**src/rtl/prog_loader.sv**
```systemverilog
// Serial program/data loader: deserialises 13-bit frames into a 16x8 imem or dmem,
// then gates core execution. Optional running checksum under PROG_LOADER_CHECKSUM_EN.
//
// state  | meaning
// IDLE   | waiting for a load mode or run request
// LEAD   | lead-in before bit 0 (the IDLE cycle that saw the mode is the first lead cycle)
// SHIFT  | sampling frame bits, one per BIT_CYCLES clocks
// COMMIT | write payload if the stop bit is clean
// GAP    | frame done; needs mode 00 (or 11) before anything else
// RUN    | core executing
// HALT   | core finished, done_out raised until mode 00
module prog_loader #(
  parameter int FRAME_BITS  = 13,
  parameter int BIT_CYCLES  = 2,
  parameter int LEAD_CYCLES = 2,
  parameter int DEPTH       = 16
) (
  input  logic       clk,
  input  logic       rst,
  input  logic       mosi_in,
  input  logic [1:0] mode_in,
  input  logic [3:0] imem_raddr,
  output logic [7:0] imem_rdata,
  input  logic [3:0] dmem_raddr,
  output logic [7:0] dmem_rdata,
  input  logic       dmem_we,
  input  logic [3:0] dmem_waddr,
  input  logic [7:0] dmem_wdata,
  input  logic       halt_in,
  output logic       run_out,
  output logic       done_out,
  output logic       frame_err_out,
  output logic [4:0] frames_rcvd,
  output logic [7:0] checksum_out
);

  localparam int AW = $clog2(DEPTH);
  localparam int PW = (BIT_CYCLES > 1) ? $clog2(BIT_CYCLES) : 1;
  localparam int BW = $clog2(FRAME_BITS);
  localparam int LW = (LEAD_CYCLES > 2) ? $clog2(LEAD_CYCLES - 1) : 1;

  localparam logic [1:0] MODE_IDLE = 2'b00;
  localparam logic [1:0] MODE_IMEM = 2'b01;
  localparam logic [1:0] MODE_DMEM = 2'b10;
  localparam logic [1:0] MODE_RUN  = 2'b11;

  typedef enum logic [2:0] {
    S_IDLE,
    S_LEAD,
    S_SHIFT,
    S_COMMIT,
    S_GAP,
    S_RUN,
    S_HALT
  } state_t;

  state_t                  state;
  logic [1:0]              tgt_mode;
  logic [LW-1:0]           lead_cnt;
  logic [PW-1:0]           phase;
  logic [BW-1:0]           bits_left;
  logic [FRAME_BITS-1:0]   sr;
  logic                    prev_run;

  logic [7:0]              imem [DEPTH];
  logic [7:0]              dmem [DEPTH];

  logic                    load_req;
  logic                    clr_cnt;
  logic                    commit_ok;
  logic [AW-1:0]           commit_addr;
  logic [7:0]              commit_byte;

  assign load_req    = (mode_in == MODE_IMEM) || (mode_in == MODE_DMEM);
  assign clr_cnt     = (state == S_IDLE) && load_req && prev_run;
  assign commit_ok   = (state == S_COMMIT) && !sr[FRAME_BITS-1];
  assign commit_addr = sr[AW-1:0];
  assign commit_byte = sr[AW+7:AW];

  always_ff @(posedge clk) begin
    if (rst) begin
      state         <= S_IDLE;
      tgt_mode      <= MODE_IDLE;
      lead_cnt      <= '0;
      phase         <= '0;
      bits_left     <= '0;
      sr            <= '0;
      prev_run      <= 1'b0;
      run_out       <= 1'b0;
      done_out      <= 1'b0;
      frame_err_out <= 1'b0;
      frames_rcvd   <= '0;
    end else begin
      prev_run <= (state == S_RUN) || (state == S_HALT);
      case (state)
        S_IDLE: begin
          run_out  <= 1'b0;
          done_out <= 1'b0;
          if (load_req) begin
            state    <= S_LEAD;
            tgt_mode <= mode_in;
            lead_cnt <= LW'(LEAD_CYCLES - 2);
            if (clr_cnt) frames_rcvd <= '0;
            // error clears only when this load starts from an empty count
            if (clr_cnt || (frames_rcvd == '0)) frame_err_out <= 1'b0;
          end else if (mode_in == MODE_RUN) begin
            state   <= S_RUN;
            run_out <= 1'b1;
          end
        end

        S_LEAD: begin
          if (mode_in != tgt_mode) begin
            frame_err_out <= 1'b1;
            state         <= (mode_in == MODE_RUN) ? S_RUN : S_IDLE;
            run_out       <= (mode_in == MODE_RUN);
          end else if (lead_cnt == '0) begin
            state     <= S_SHIFT;
            phase     <= '0;
            bits_left <= BW'(FRAME_BITS - 1);
          end else begin
            lead_cnt <= lead_cnt - 1'b1;
          end
        end

        S_SHIFT: begin
          if (mode_in != tgt_mode) begin
            frame_err_out <= 1'b1;
            state         <= (mode_in == MODE_RUN) ? S_RUN : S_IDLE;
            run_out       <= (mode_in == MODE_RUN);
          end else if (phase == PW'(BIT_CYCLES - 1)) begin
            phase <= '0;
            sr    <= {mosi_in, sr[FRAME_BITS-1:1]};
            if (bits_left == '0) state <= S_COMMIT;
            else                 bits_left <= bits_left - 1'b1;
          end else begin
            phase <= phase + 1'b1;
          end
        end

        S_COMMIT: begin
          if (!sr[FRAME_BITS-1]) begin
            if (frames_rcvd != 5'd31) frames_rcvd <= frames_rcvd + 5'd1;
          end else begin
            frame_err_out <= 1'b1;
          end
          state <= S_GAP;
        end

        S_GAP: begin
          if (mode_in == MODE_IDLE) begin
            state <= S_IDLE;
          end else if (mode_in == MODE_RUN) begin
            state   <= S_RUN;
            run_out <= 1'b1;
          end
        end

        S_RUN: begin
          if (mode_in == MODE_IDLE) begin
            state   <= S_IDLE;
            run_out <= 1'b0;
          end else if (halt_in) begin
            state    <= S_HALT;
            run_out  <= 1'b0;
            done_out <= 1'b1;
          end
        end

        S_HALT: begin
          if (mode_in == MODE_IDLE) begin
            state    <= S_IDLE;
            done_out <= 1'b0;
          end
        end

        default: state <= S_IDLE;
      endcase
    end
  end

  // Memories are deliberately left out of reset so a reset keeps a loaded program.
  always_ff @(posedge clk) begin
    if (commit_ok && (tgt_mode == MODE_IMEM)) imem[commit_addr] <= commit_byte;
  end

  always_ff @(posedge clk) begin
    if (commit_ok && (tgt_mode == MODE_DMEM))  dmem[commit_addr] <= commit_byte;
    else if ((state == S_RUN) && dmem_we)      dmem[dmem_waddr]  <= dmem_wdata;
  end

  assign imem_rdata = imem[imem_raddr];
  assign dmem_rdata = dmem[dmem_raddr];

`ifdef PROG_LOADER_CHECKSUM_EN
  logic [7:0] csum;

  always_ff @(posedge clk) begin
    if (rst || clr_cnt) csum <= 8'h00;
    else if (commit_ok) csum <= csum ^ commit_byte;
  end

  assign checksum_out = csum;
`else
  assign checksum_out = 8'h00;
`endif

endmodule

```
**config.mk**
```make
export PLATFORM = asap7
export DESIGN_NAME = prog_loader
export DESIGN_NICKNAME = d
export VERILOG_FILES = /design/src/rtl/prog_loader.sv
export SDC_FILE = /design/constraint.sdc
export NUM_CORES = 1
export LEC_CHECK = 0
export BUFFER_PORTS_ARGS = -buffer_cell BUFx2_ASAP7_75t_R
export CORE_ASPECT_RATIO = 1.75
export CORE_MARGIN = 1
export CORE_UTILIZATION = 47
export CORNER = TC
export CTS_CLUSTER_DIAMETER = 15
export DETAILED_ROUTE_END_ITERATION = 10
export PLACE_DENSITY_LB_ADDON = 0.2
export SETUP_SLACK_MARGIN = 2.0
export SLEW_MARGIN = 20
export SYNTH_ARGS = -nofsm -noshare
export SYNTH_HDL_FRONTEND = slang
export SYNTH_SLANG_ARGS = --single-unit
```
**constraint.sdc**
```tcl
# times in ps, capacitances in fF
create_clock -name clk -period 290 [get_ports clk]
set_clock_uncertainty 5 [all_clocks]
set_input_delay 29 -clock clk [delete_from_list [all_inputs] [get_ports clk]]
set_output_delay 29 -clock clk [all_outputs]
set_load 0.5 [all_outputs]
```
After elaboration in Yosys (flattened, before gate mapping)
Memory sizes are Yosys's and may differ from the RTL's.
Cells that the tools add are included.
- output and inout bits: 32
- input port bits: 27
- memories kept: 2
- RAM bits: 256
- bits in registers: 33
- logic and storage cells: 144
- memory list (name ; words ; bits a word ; read ports ; clocked after memory_dff ; wr ports ; RTL line ; RTL):
    dmem ; 16 ; 8 ; 1 ; 0 ; 1 ; 66 ; logic [7:0] dmem [DEPTH];
    imem ; 16 ; 8 ; 1 ; 0 ; 1 ; 65 ; logic [7:0] imem [DEPTH];
- muxes and demuxes: 60
- reduce and logical (&&, ||, !) cells: 32
- equal/unequal tests: 34
- bitwise operators: 1
- add/sub/neg operators: 4
- operator list (kind ; number):
    $mux 3 ; 12
    $mux 1 ; 29
    $ne 2x2->1 const B ; 13
    $mux 4 ; 6
    $pmux 3 s7 ; 1
    $mux 5 ; 4
    $reduce_and 5->1 ; 4
    $ne 3x3->1 const B ; 4
    $pmux 5 s2 ; 1
    $eq 3x3->1 const B ; 3
    $mux 8 ; 1
    $ne 2x1->1 const B ; 4
    $pmux 4 s2 ; 1
    $reduce_and 4->1 ; 2
    $reduce_or 8->1 ; 1
    $eq 2x2->1 const B ; 3
    $eq 3x2->1 const B ; 2
    $logic_and 1x1->1 ; 6
    $pmux 1 s3 ; 2
    $reduce_and 3->1 ; 2
    $reduce_and 6->1 ; 1
    $reduce_bool 2->1 ; 3
    $reduce_bool 3->1 ; 2
    $add 5x1->5 const B ; 1
    19 further kinds ; 23

Logic depth before layout (Yosys ltp)
Gate-level depths: netlist of the first run.
- word-level depth: 8
- depth in mapped cells: 10
- depth with buffers taken out: 6

Least setup slack after synthesis of the first run
No wires, ideal clock.
- path kind: register to register
- from: register state[1]
- to: memory dmem[11][5]
- path slack: -25.9 ps
- buffers on the path: 2
- cell stages (with the launch flop): 9
- data arrival time: 292.3 ps
- period minus slack after synthesis: 315.9 ps
- library setup time: 18.6 ps
- required time: 266.4 ps
- path through: DFFHQNx1 INVx2 OR5x1 OA21x2 BUFx2 AO211x2 BUFx6f NAND2x1 OA21x2
- longest elaborated chain between the ends: 7
- elaborated cells on any way between the ends: 14
- classes of those cells: 2 x eq/ne; 8 x mux; 4 x reduce/logical
- RTL lines (element ; RTL line ; RTL):
    start, declared ; 57 ; state_t state;
    start signal, assigned ; 115 ; state <= (mode_in == MODE_RUN) ? S_RUN : S_IDLE;
    start signal, assigned ; 129 ; state <= (mode_in == MODE_RUN) ? S_RUN : S_IDLE;
    $eq 3x3->1 or $eq 3x2->1 (tied branches) ; 189, 76 ;
    $logic_and 1x1->1, on equally long branches ; 189, 76 ;
    $mux 1 or $logic_and 1x1->1 (tied branches) ; 189, 188 ;
    $mux 1 ; 188 ; if (commit_ok && (tgt_mode == MODE_DMEM)) dmem[commit_addr] <= commit_byte;
    $mux 1 (not written as such) ; 189 ; else if ((state == S_RUN) && dmem_we) dmem[dmem_waddr] <= dmem_wdata;
    $reduce_or 8->1 (no source line) ; n/a ;
    $mux 8 (no source line) (tied with other cells) ; n/a ;
    end, declared ; 66 ;
Several ways; a longest one is shown, not always the timed one.

Worst setup path after layout of the first run
- from: memory imem[15][4]
- to: output imem_rdata[4]
- longest elaborated chain between the ends: 1
- RTL lines (element ; RTL line ; RTL):
    start, declared ; 65 ;
    $mem_v2 16x8 ; n/a ;
    end, declared ; 23 ; output logic [7:0] imem_rdata,
No other way between the ends.

==> flow_summary_export.csv, run 1 <==
group,metric,value,unit
floorplanning,io_pins,59,
routing,firstDrtPassIters,4,
setup_path,cp_slowest_stage_delay,58,ps
floorplanning,die_h,30.2,µm
global_routing,grt_pass1_wl,7700,µm
pwr,leakagePower,0.281,µW
sta,slew_violations,0,
routing,route.m4.wl,325,µm
clock_tree,htree_levels,1,
finish,instances_no_fill,2107,
finish,nets,1916,
global_routing,grt_max_degree,29,
sta,post-route-period-util,114,%
setup_path,crit_chain,"NAND2x1 > OA211x2 > OR3x1 > AND3x1 > AO21x1 > BUFx3",
sta,rsz0062_at_grt,"yes",
clock_tree,clockBufferDepth,3,
placement,io_buffers,50,
sta,post-route-min-period,329,ps
sta,fmax,3040,MHz
placement,place_ws,-25.5,ps
floorplanning,rows,104,
routing,wirelength,5340,µm
run_status,status,"finished, violations left",
routing,routed_via_density,7.35,
run_status,violations,"negative setup slack",
global_routing,globalRouteOverflowTotal,0,
sta,tightest_slew,118,ps
pwr,power_density,10800,mW/mm²
flow_run,drv_cap,0,
setup_path,crit_type,"flop to output pin",
logic_synthesis,synthTopCellsByArea,"DFFHQNx1, NAND2x1, OA21x2",
setup_path,worst-path-buf-inv,1,
floorplanning,start_util,47.4,%
routing,drt_iter0_markers,334,
logic_synthesis,yosysSeqAreaShare,39.4,%
logic_synthesis,ys_async_sr_fraction,0,%
clock_tree,cts_sinks,288,
sta,setup_viol_count_final,178,
floorplanning,core_area,450,µm²
pwr,peakVddDrop,7.64,mV
logic_synthesis,yosysWarnings,1,
routing,vias,15478,
pwr,power,2720,µW
floorplanning,die_w,18.1,µm
logic_synthesis,yosys.area.top_type,"DFFHQNx1",
logic_synthesis,synthFlopType,"DFFHQNx1",
clock_tree,clk_latency,86,ps
finish,nFillCells,2325,
clock_tree,cts_tree,"built",
routing,route.m3.wl,3100,µm
global_routing,track_usage,11.3,%
logic_synthesis,syn-mean-instance-area,0.127,µm²
setup_path,cp_max_fo,2,
routing,wl_m2,1710,µm
clock_tree,cts_buffers,16,
logic_synthesis,synth_cell_types,37,
setup_path,end_kind,"output pin",
floorplanning,die_area,546,µm²
sta,slew_headroom,63.2,%
setup_path,critical-path-top-delay-family,"simple AND/OR/NAND/NOR gates",
placement,place_hpwl,3330,µm
worst_hold_path,hold_path.class,"input port to flop",
routing,wl_per_cell,2.53,µm
clock_tree,cts.clk_slew.worst_paths,19,ps
finish,drive_above_1_share,46.1,%
setup_path,crit_required,256,ps
routing,route.detailed.drc,0,
setup_path,start_kind,"flop",
clock_tree,root_buffer,"BUFx8",
global_routing,grt_pass1_vias,13964,
finish,num_antenna_cells,0,
setup_path,critPathSlowestCell,"DFFHQNx1",
logic_synthesis,syn_area,213,µm²
placement,dp_cells,1921,
routing,antenna_left,0,
sta,worst_hold_slack,4.52,ps
sta,final.setup.worst_slack,-39.5,ps
setup_path,worstPathArrival,295,ps
logic_synthesis,synthCells,1676,
sta,hold_viol_final,0,
placement,gp_congestion,0.564,
logic_synthesis,synth_top_area_share,39.4,%
logic_synthesis,synth_commonest_cells,"NAND2x1, DFFHQNx1, OA21x2, INVx1, OA211x2",
sta,tns,-3429,ps
finish,syn2layout_area_growth,18.1,%
logic_synthesis,ys_ff_latch,288,
logic_synthesis,synthMostInstantiatedCell,"NAND2x1",
logic make-up (layout without fill, tap and decap cells):
kind of cell | after synthesis | after routing | share of synthesized area (%)
flops | 288 | 288 | 39.4
other cells | 1 | 8 | 0.0205
compound gates | 535 | 554 | 27.7
simple gates | 568 | 577 | 24.0
buf+inv | 279 | 467 | 8.52
xor+xnor | 5 | 5 | 0.383
state kept, by name (all words and copies together), names as in the netlist:
register and count:
dmem 128, tgt_mode 2, prev_run 1, bits_left 4, phase 1, state 3
frame_err_out 1, imem 128, done_out 1, frames_rcvd 5, sr 13, run_out 1
per-layer routing:
layer	share of wire, %	vias up	track usage [%]
M1	-	6069	-
M2	32	8674	21.4
M3	58	646	27.7
M4	6.1	89	1.65
M5	3.7	0	2.91
M6	0	0	0
M7	0	-	0
cells in the final DEF (no fill, tap or decap), types with 4 or more instances in the layout:
cell type	n
OR4x2	4
AND4x1	5
OR3x1	52
BUFx2	41
NAND2x2	26
NOR2x1	11
OA211x2	138
OAI21x1	25
DFFHQNx1	288
AO211x2	30
BUFx6f	53
TIELOx1	8
BUFx16f	14
AND2x2	52
INVx1	151
AOI21x1	65
OR2x2	18
OA21x2	224
AND2x4	33
AO21x2	8
OR5x1	5
BUFx3	186
OR3x2	4
NOR2x2	7
AO21x1	60
NAND2x1	314
AND3x1	28
AND2x6	5
worst paths after layout:
check	startpoint	slack, ps	endpoint	cells after the start
max	imem[15][4]	-39	imem_rdata[4]	6
max reg2reg	state[2]	-30	dmem[3][7]	7
min	mosi_in	5	sr[12]	4
min reg2reg	dmem[5][1]	61	dmem[5][1]	2
cell type report:
type	count	area (µm²)	share of cell area, %
Multi-Input combinational cell	1136	120	47.6
Clock inverter	6	0.831	0.330
Clock buffer	22	5.82	2.31
Tie cell	8	0.350	0.139
Tap cell	208	6.07	2.41
Inverter	154	6.82	2.71
Timing Repair Buffer	285	28.0	11.1
Sequential cell	288	84.0	33.3
per-stage QoR:
stage / instance area (µm²) / utilization [%]
floorplan: 215 / -
global placement: 223 / 49.6
detailed placement: 223 / 49.6
CTS: 245 / 54.4
global route: 252 / 55.9
finish: 252 / 55.9
tightest hold or removal path, stage by stage:
cell,delay (ps)
BUFx2,15
BUFx2,17
BUFx2,18
OA211x2,30
repair_timing:
action,4_1_cts,5_1_grt
hold endpoints to repair,6,1
cloned,21,13
setup buffers,97,21
hold buffers,6,1
setup endpoints to repair,207,264
pin swaps,137,79
gates resized for setup,48,75
power by group:
part / leakage (µW) / internal, µW / switching (µW)
Sequential: 0.0620 / 1310 / 49.5
Clock: 0.00977 / 433 / 429
Combinational: 0.209 / 291 / 210
Total: 0.281 / 2030 / 688
Note: power is estimated with default switching activity, not from simulation.
==> inputs of run 2 (changes only) <==
- clock period: 290 -> 350 ps (I/O delays scaled with it)
==> run 2 against run 1 <==
  * The run now ends clean
  * Clock power shrank 20%
  * Cell count shrank 10%
  * Sequential share of layout area grew 4.2 points
  * Register-to-register slack gained 41 ps
  * Utilization shrank 6.3 points
  * Sequential power shrank 17%
  * First-iteration DRC count shrank 17%
  * Combinational power shrank 32%
  * Die area is the same
  * Critical path type is now flop to flop
==> flow_summary_export.csv, run 2 (same netlist as run 1, synthesis figures left out) <==
group,metric,value,unit
global_routing,track_usage,9.68,%
floorplanning,io_pins,59,
sta,post-route-min-period,339,ps
floorplanning,die_w,18.1,µm
finish,instances_no_fill,1897,
worst_hold_path,min_from,"mode_in[0]",
placement,io_buffers,50,
placement,place_ws,12.4,ps
setup_path,worstPathArrival,404,ps
sta,setup_viol_count_final,0,
routing,wirelength,4460,µm
sta,post-route-period-util,96.9,%
finish,nets,1708,
finish,drive_above_1_share,37.2,%
pwr,peakVddDrop,6.35,mV
placement,postPlaceCellArea,217,µm²
floorplanning,die_area,546,µm²
routing,routed_via_density,7.37,
clock_tree,cts_sinks,288,
sta,rsz0062_at_grt,"yes",
clock_tree,clockBufferDepth,3,
clock_tree,htree_levels,1,
sta,slew_violations,0,
setup_path,crit_start,"state[0]",
clock_tree,cts.clk_slew.worst_paths,18,ps
finish,nFillCells,2359,
sta,fmax,2950,MHz
sta,slew_headroom,46.8,%
routing,antenna_left,0,
clock_tree,cts_buffers,16,
setup_path,crit_type,"flop to flop",
finish,num_antenna_cells,0,
sta,final.setup.worst_slack,10.9,ps
setup_path,start_kind,"flop",
routing,drt_iter0_markers,278,
clock_tree,clk_latency,85,ps
sta,hold_viol_final,0,
worst_hold_path,hold_path.class,"input port to flop",
sta,worst_hold_slack,11.3,ps
floorplanning,rows,104,
finish,syn2layout_area_growth,4.76,%
routing,wl_per_cell,2.35,µm
clock_tree,root_buffer,"BUFx8",
floorplanning,die_h,30.2,µm
clock_tree,cts_tree,"built",
placement,place_hpwl,3170,µm
floorplanning,start_util,47.4,%
pwr,power_density,9670,mW/mm²
finish,final_common_cell,"NAND2x1",
placement,dp_cells,1862,
global_routing,globalRouteOverflowTotal,0,
routing,vias,13988,
global_routing,grt_pass1_wl,6720,µm
run_status,status,"finished, final reports clean",
setup_path,crit_required,415,ps
floorplanning,core_area,450,µm²
flow_run,drv_cap,0,
finish,final_cell_mix,"NAND2x1, DFFHQNx1, OA21x2",
setup_path,end_kind,"flop",
finish,postLayoutCellArea,223,µm²
setup_path,cp_max_fo,12,
placement,gp_congestion,0.587,
global_routing,grt_pass1_vias,12663,
routing,route.detailed.drc,0,
sta,tightest_slew,170,ps
pwr,power,2160,µW
finish,reg_top3,"dmem: 128 flops, imem: 128 flops, sr: 13 flops",
setup_path,worstReg2RegStart,"state[0]",
global_routing,grt_max_degree,41,
pwr,leakagePower,0.224,µW
routing,firstDrtPassIters,4,
-- run 2: cell count changes in the layout (fill, tap and decap cells not counted), sizes merged --
| cell | previous run | this run |
|---|---|---|
| NOR2 | 18 | 17 |
| AND2 | 90 | 85 |
| AO211 | 30 | 16 |
| BUF | 307 | 129 |
| NAND2 | 340 | 337 |
| CKINVDC | 1 | 0 |
| OA21 | 224 | 222 |
| OAI21 | 25 | 22 |
| INV | 159 | 156 |
-- run 2: layer usage --
layer	routed length, µm	share of wire [%]	vias up	global-route usage (%)
M6	0	0	0	0
M5	103	2.3	0	1.86
M1	-	-	5589	-
M2	1560	35	7883	19.5
M4	238	5.3	65	1.20
M7	0	0	-	0
M3	2550	57	451	23.5
-- run 2: power by group --
group	total [µW]	internal (µW)	switching (µW)
sequential	1130	1080	45.5
combinational	341	191	150
clock	691	357	334
-- run 2: cell type report --
type / instances / area, µm² / share of cell area, %
well taps: 208 / 6.07 / 2.71
flip-flops and latches: 288 / 84.0 / 37.6
repair buffers: 105 / 8.97 / 4.01
inverters: 154 / 6.82 / 3.05
clock inverters: 2 / 0.190 / 0.0848
multi-input cells: 1108 / 111 / 49.7
clock buffers: 24 / 5.98 / 2.67
tie cells: 8 / 0.350 / 0.157
-- run 2: final timing paths --
path	endpoint	slack, ps	cells past startpoint
hold / removal	tgt_mode[0]	11	3
hold reg to reg	dmem[5][3]	60	2
setup reg to reg	imem[11][5]	11	6
setup / recovery	imem[11][5]	11	6
-- run 2: critical path: stages, from the launching register on --
cell and delay, ps:
DFFHQNx1 81, NOR2x2 25, AND5x2 47, AND3x1 56
NAND2x1 56, AND2x2 40, AOI21x1 12
-- run 2: timing repair --
| action | 4_1_cts | 5_1_grt |
|---|---|---|
| setup buffers | 0 | 2 |
| endpoints found under the hold margin | 6 | 0 |
| setup endpoints to repair | 0 | 9 |
| hold buffers | 7 | 0 |
| gates resized for setup | 0 | 1 |
-- run 2: stage by stage --
step | setup TNS [ps] | util, %
6_report | 0 | 49.6
5_1_grt | -1.44 | 49.6
4_1_cts | 0 | 49.6
3_5_place_dp | 0 | 48.1
3_3_place_gp | 0 | 48.1
2_1_floorplan | 0 | -
==> inputs of run 3 (changes only) <==
- BUFFER_PORTS_ARGS: -buffer_cell BUFx2_ASAP7_75t_R -> default
- DONT_BUFFER_PORTS: default -> 1
==> run 3 against run 2 <==
  * Die area unchanged
  * Clock power is 2% lower
  * Critical endpoint is now dmem[5][1]
  * Setup slack improved by 6.1 ps
  * Largest cell class unchanged
  * Critical path depth unchanged
  * Non-clock buffer count down 52
==> flow_summary_export.csv, run 3 (same netlist as run 1, synthesis figures left out) <==
group,metric,value,unit
clock_tree,cts_tree,"built",
placement,io_buffers,0,
setup_path,worstPathArrival,398,ps
finish,drive_above_1_share,35.2,%
global_routing,grt_pass1_wl,6640,µm
clock_tree,clk_latency,86,ps
floorplanning,rows,104,
sta,tns,0,ps
placement,place_hpwl,3000,µm
sta,slew_violations,0,
finish,num_antenna_cells,0,
setup_path,start_kind,"flop",
clock_tree,root_buffer,"BUFx8",
routing,drt_iter0_markers,219,
finish,multi_input_area,111,µm²
finish,final_common_cell,"NAND2x1",
setup_path,end_kind,"flop",
global_routing,grt_pass1_vias,12508,
sta,slew_headroom,42.3,%
setup_path,cp_max_fo,16,
sta,final.setup.worst_slack,17.1,ps
routing,route.detailed.drc,0,
routing,routed_via_density,7.42,
placement,place_ws,12.1,ps
sta,fmax,3000,MHz
floorplanning,die_h,30.2,µm
global_routing,track_usage,9.49,%
floorplanning,start_util,47.4,%
clock_tree,htree_levels,1,
sta,rsz0062_at_grt,"no",
clock_tree,postCtsSetupBuffers,0,
global_routing,globalRouteOverflowTotal,0,
finish,syn2layout_area_growth,2.51,%
setup_path,crit_type,"flop to flop",
clock_tree,cts_sinks,288,
pwr,power_density,9620,mW/mm²
clock_tree,cts.clk_slew.worst_paths,20,ps
sta,post-route-period-util,95.1,%
finish,seqCellArea,84.0,µm²
finish,instances_no_fill,1844,
finish,nets,1656,
pwr,leakagePower,0.218,µW
global_routing,grt_max_degree,106,
floorplanning,die_w,18.1,µm
placement,dp_cells,1799,
sta,tightest_slew,185,ps
floorplanning,die_area,546,µm²
routing,antenna_left,0,
sta,post-route-min-period,333,ps
routing,firstDrtPassIters,3,
routing,vias,13686,
finish,nFillCells,2309,
clock_tree,cts_buffers,16,
flow_run,drv_cap,0,
finish,final_cell_mix,"NAND2x1, DFFHQNx1, OA21x2",
routing,wl_per_cell,2.36,µm
run_status,status,"finished, final reports clean",
clock_tree,clockBufferDepth,3,
pwr,peakVddDrop,7.25,mV
finish,reg_top3,"dmem: 128 flops, imem: 128 flops, sr: 13 flops",
setup_path,crit_required,415,ps
sta,setup_viol_count_final,0,
sta,hold_viol_final,0,
floorplanning,core_area,450,µm²
placement,gp_congestion,0.560,
routing,wirelength,4360,µm
worst_hold_path,hold_path.class,"input port to flop",
floorplanning,io_pins,59,
run 3: timing repair:
item	CTS	global route
endpoints found under the hold margin	25	27
resized for setup	0	2
endpoints found under the setup margin	0	31
hold buffers	17	3
run 3: path summary, 6_finish.rpt:
path                                    start     endpoint  slack, ps  depth (start not counted)
worst max-delay path                 state[2]   dmem[5][1]         17                          6
worst min-delay path            dmem_wdata[6]  dmem[15][6]          4                          3
worst max register to register       state[2]   dmem[5][1]         17                          6
worst min register to register     dmem[5][2]   dmem[5][2]         60                          2
run 3: per-layer routing:
metal / global-route usage [%] / routed length [µm] / share of wire [%] / up-vias
M7: 0 / 0 / 0 / -
M6: 0 / 0 / 0 / 0
M5: 1.37 / 69 / 1.6 / 0
M4: 2.52 / 326 / 7.5 / 51
M3: 22.5 / 2440 / 56 / 455
M2: 18.9 / 1520 / 35 / 7696
M1: - / - / - / 5484
run 3: cell type report:
cell class	instances	area share, %
Tie cell	8	0.160
Multi-Input combinational cell	1108	50.8
Inverter	154	3.12
Clock buffer	24	2.67
Tap cell	208	2.77
Timing Repair Buffer	53	2.01
Clock inverter	1	0.0333
Sequential cell	288	38.4
run 3: metrics by stage:
stage	hold WS [ps]	power (µW)	cell area (µm²)	util, %
floorplan	49.4	1460	214	-
global placement	25.4	1460	211	46.9
detailed placement	26.0	1460	211	46.9
CTS	0.399	2110	218	48.5
global route	1.07	2150	219	48.6
finish	3.59	2100	219	48.6
run 3: power by group:
| part | internal, µW | total [µW] | leakage, µW | switching [µW] |
|---|---|---|---|---|
| Sequential | 1090 | 1130 | 0.0620 | 45.4 |
| Combinational | 176 | 297 | 0.147 | 121 |
| Clock | 344 | 676 | 0.00894 | 332 |
| Total | 1600 | 2100 | 0.218 | 499 |
run 3: worst max-delay path, cell delays in order, from the launching register on:
cell and delay [ps]:
DFFHQNx1 83, AND2x2 41, NAND2x1 18, OR4x1 55, AO211x2 56, NAND2x1 24
OA21x2 24
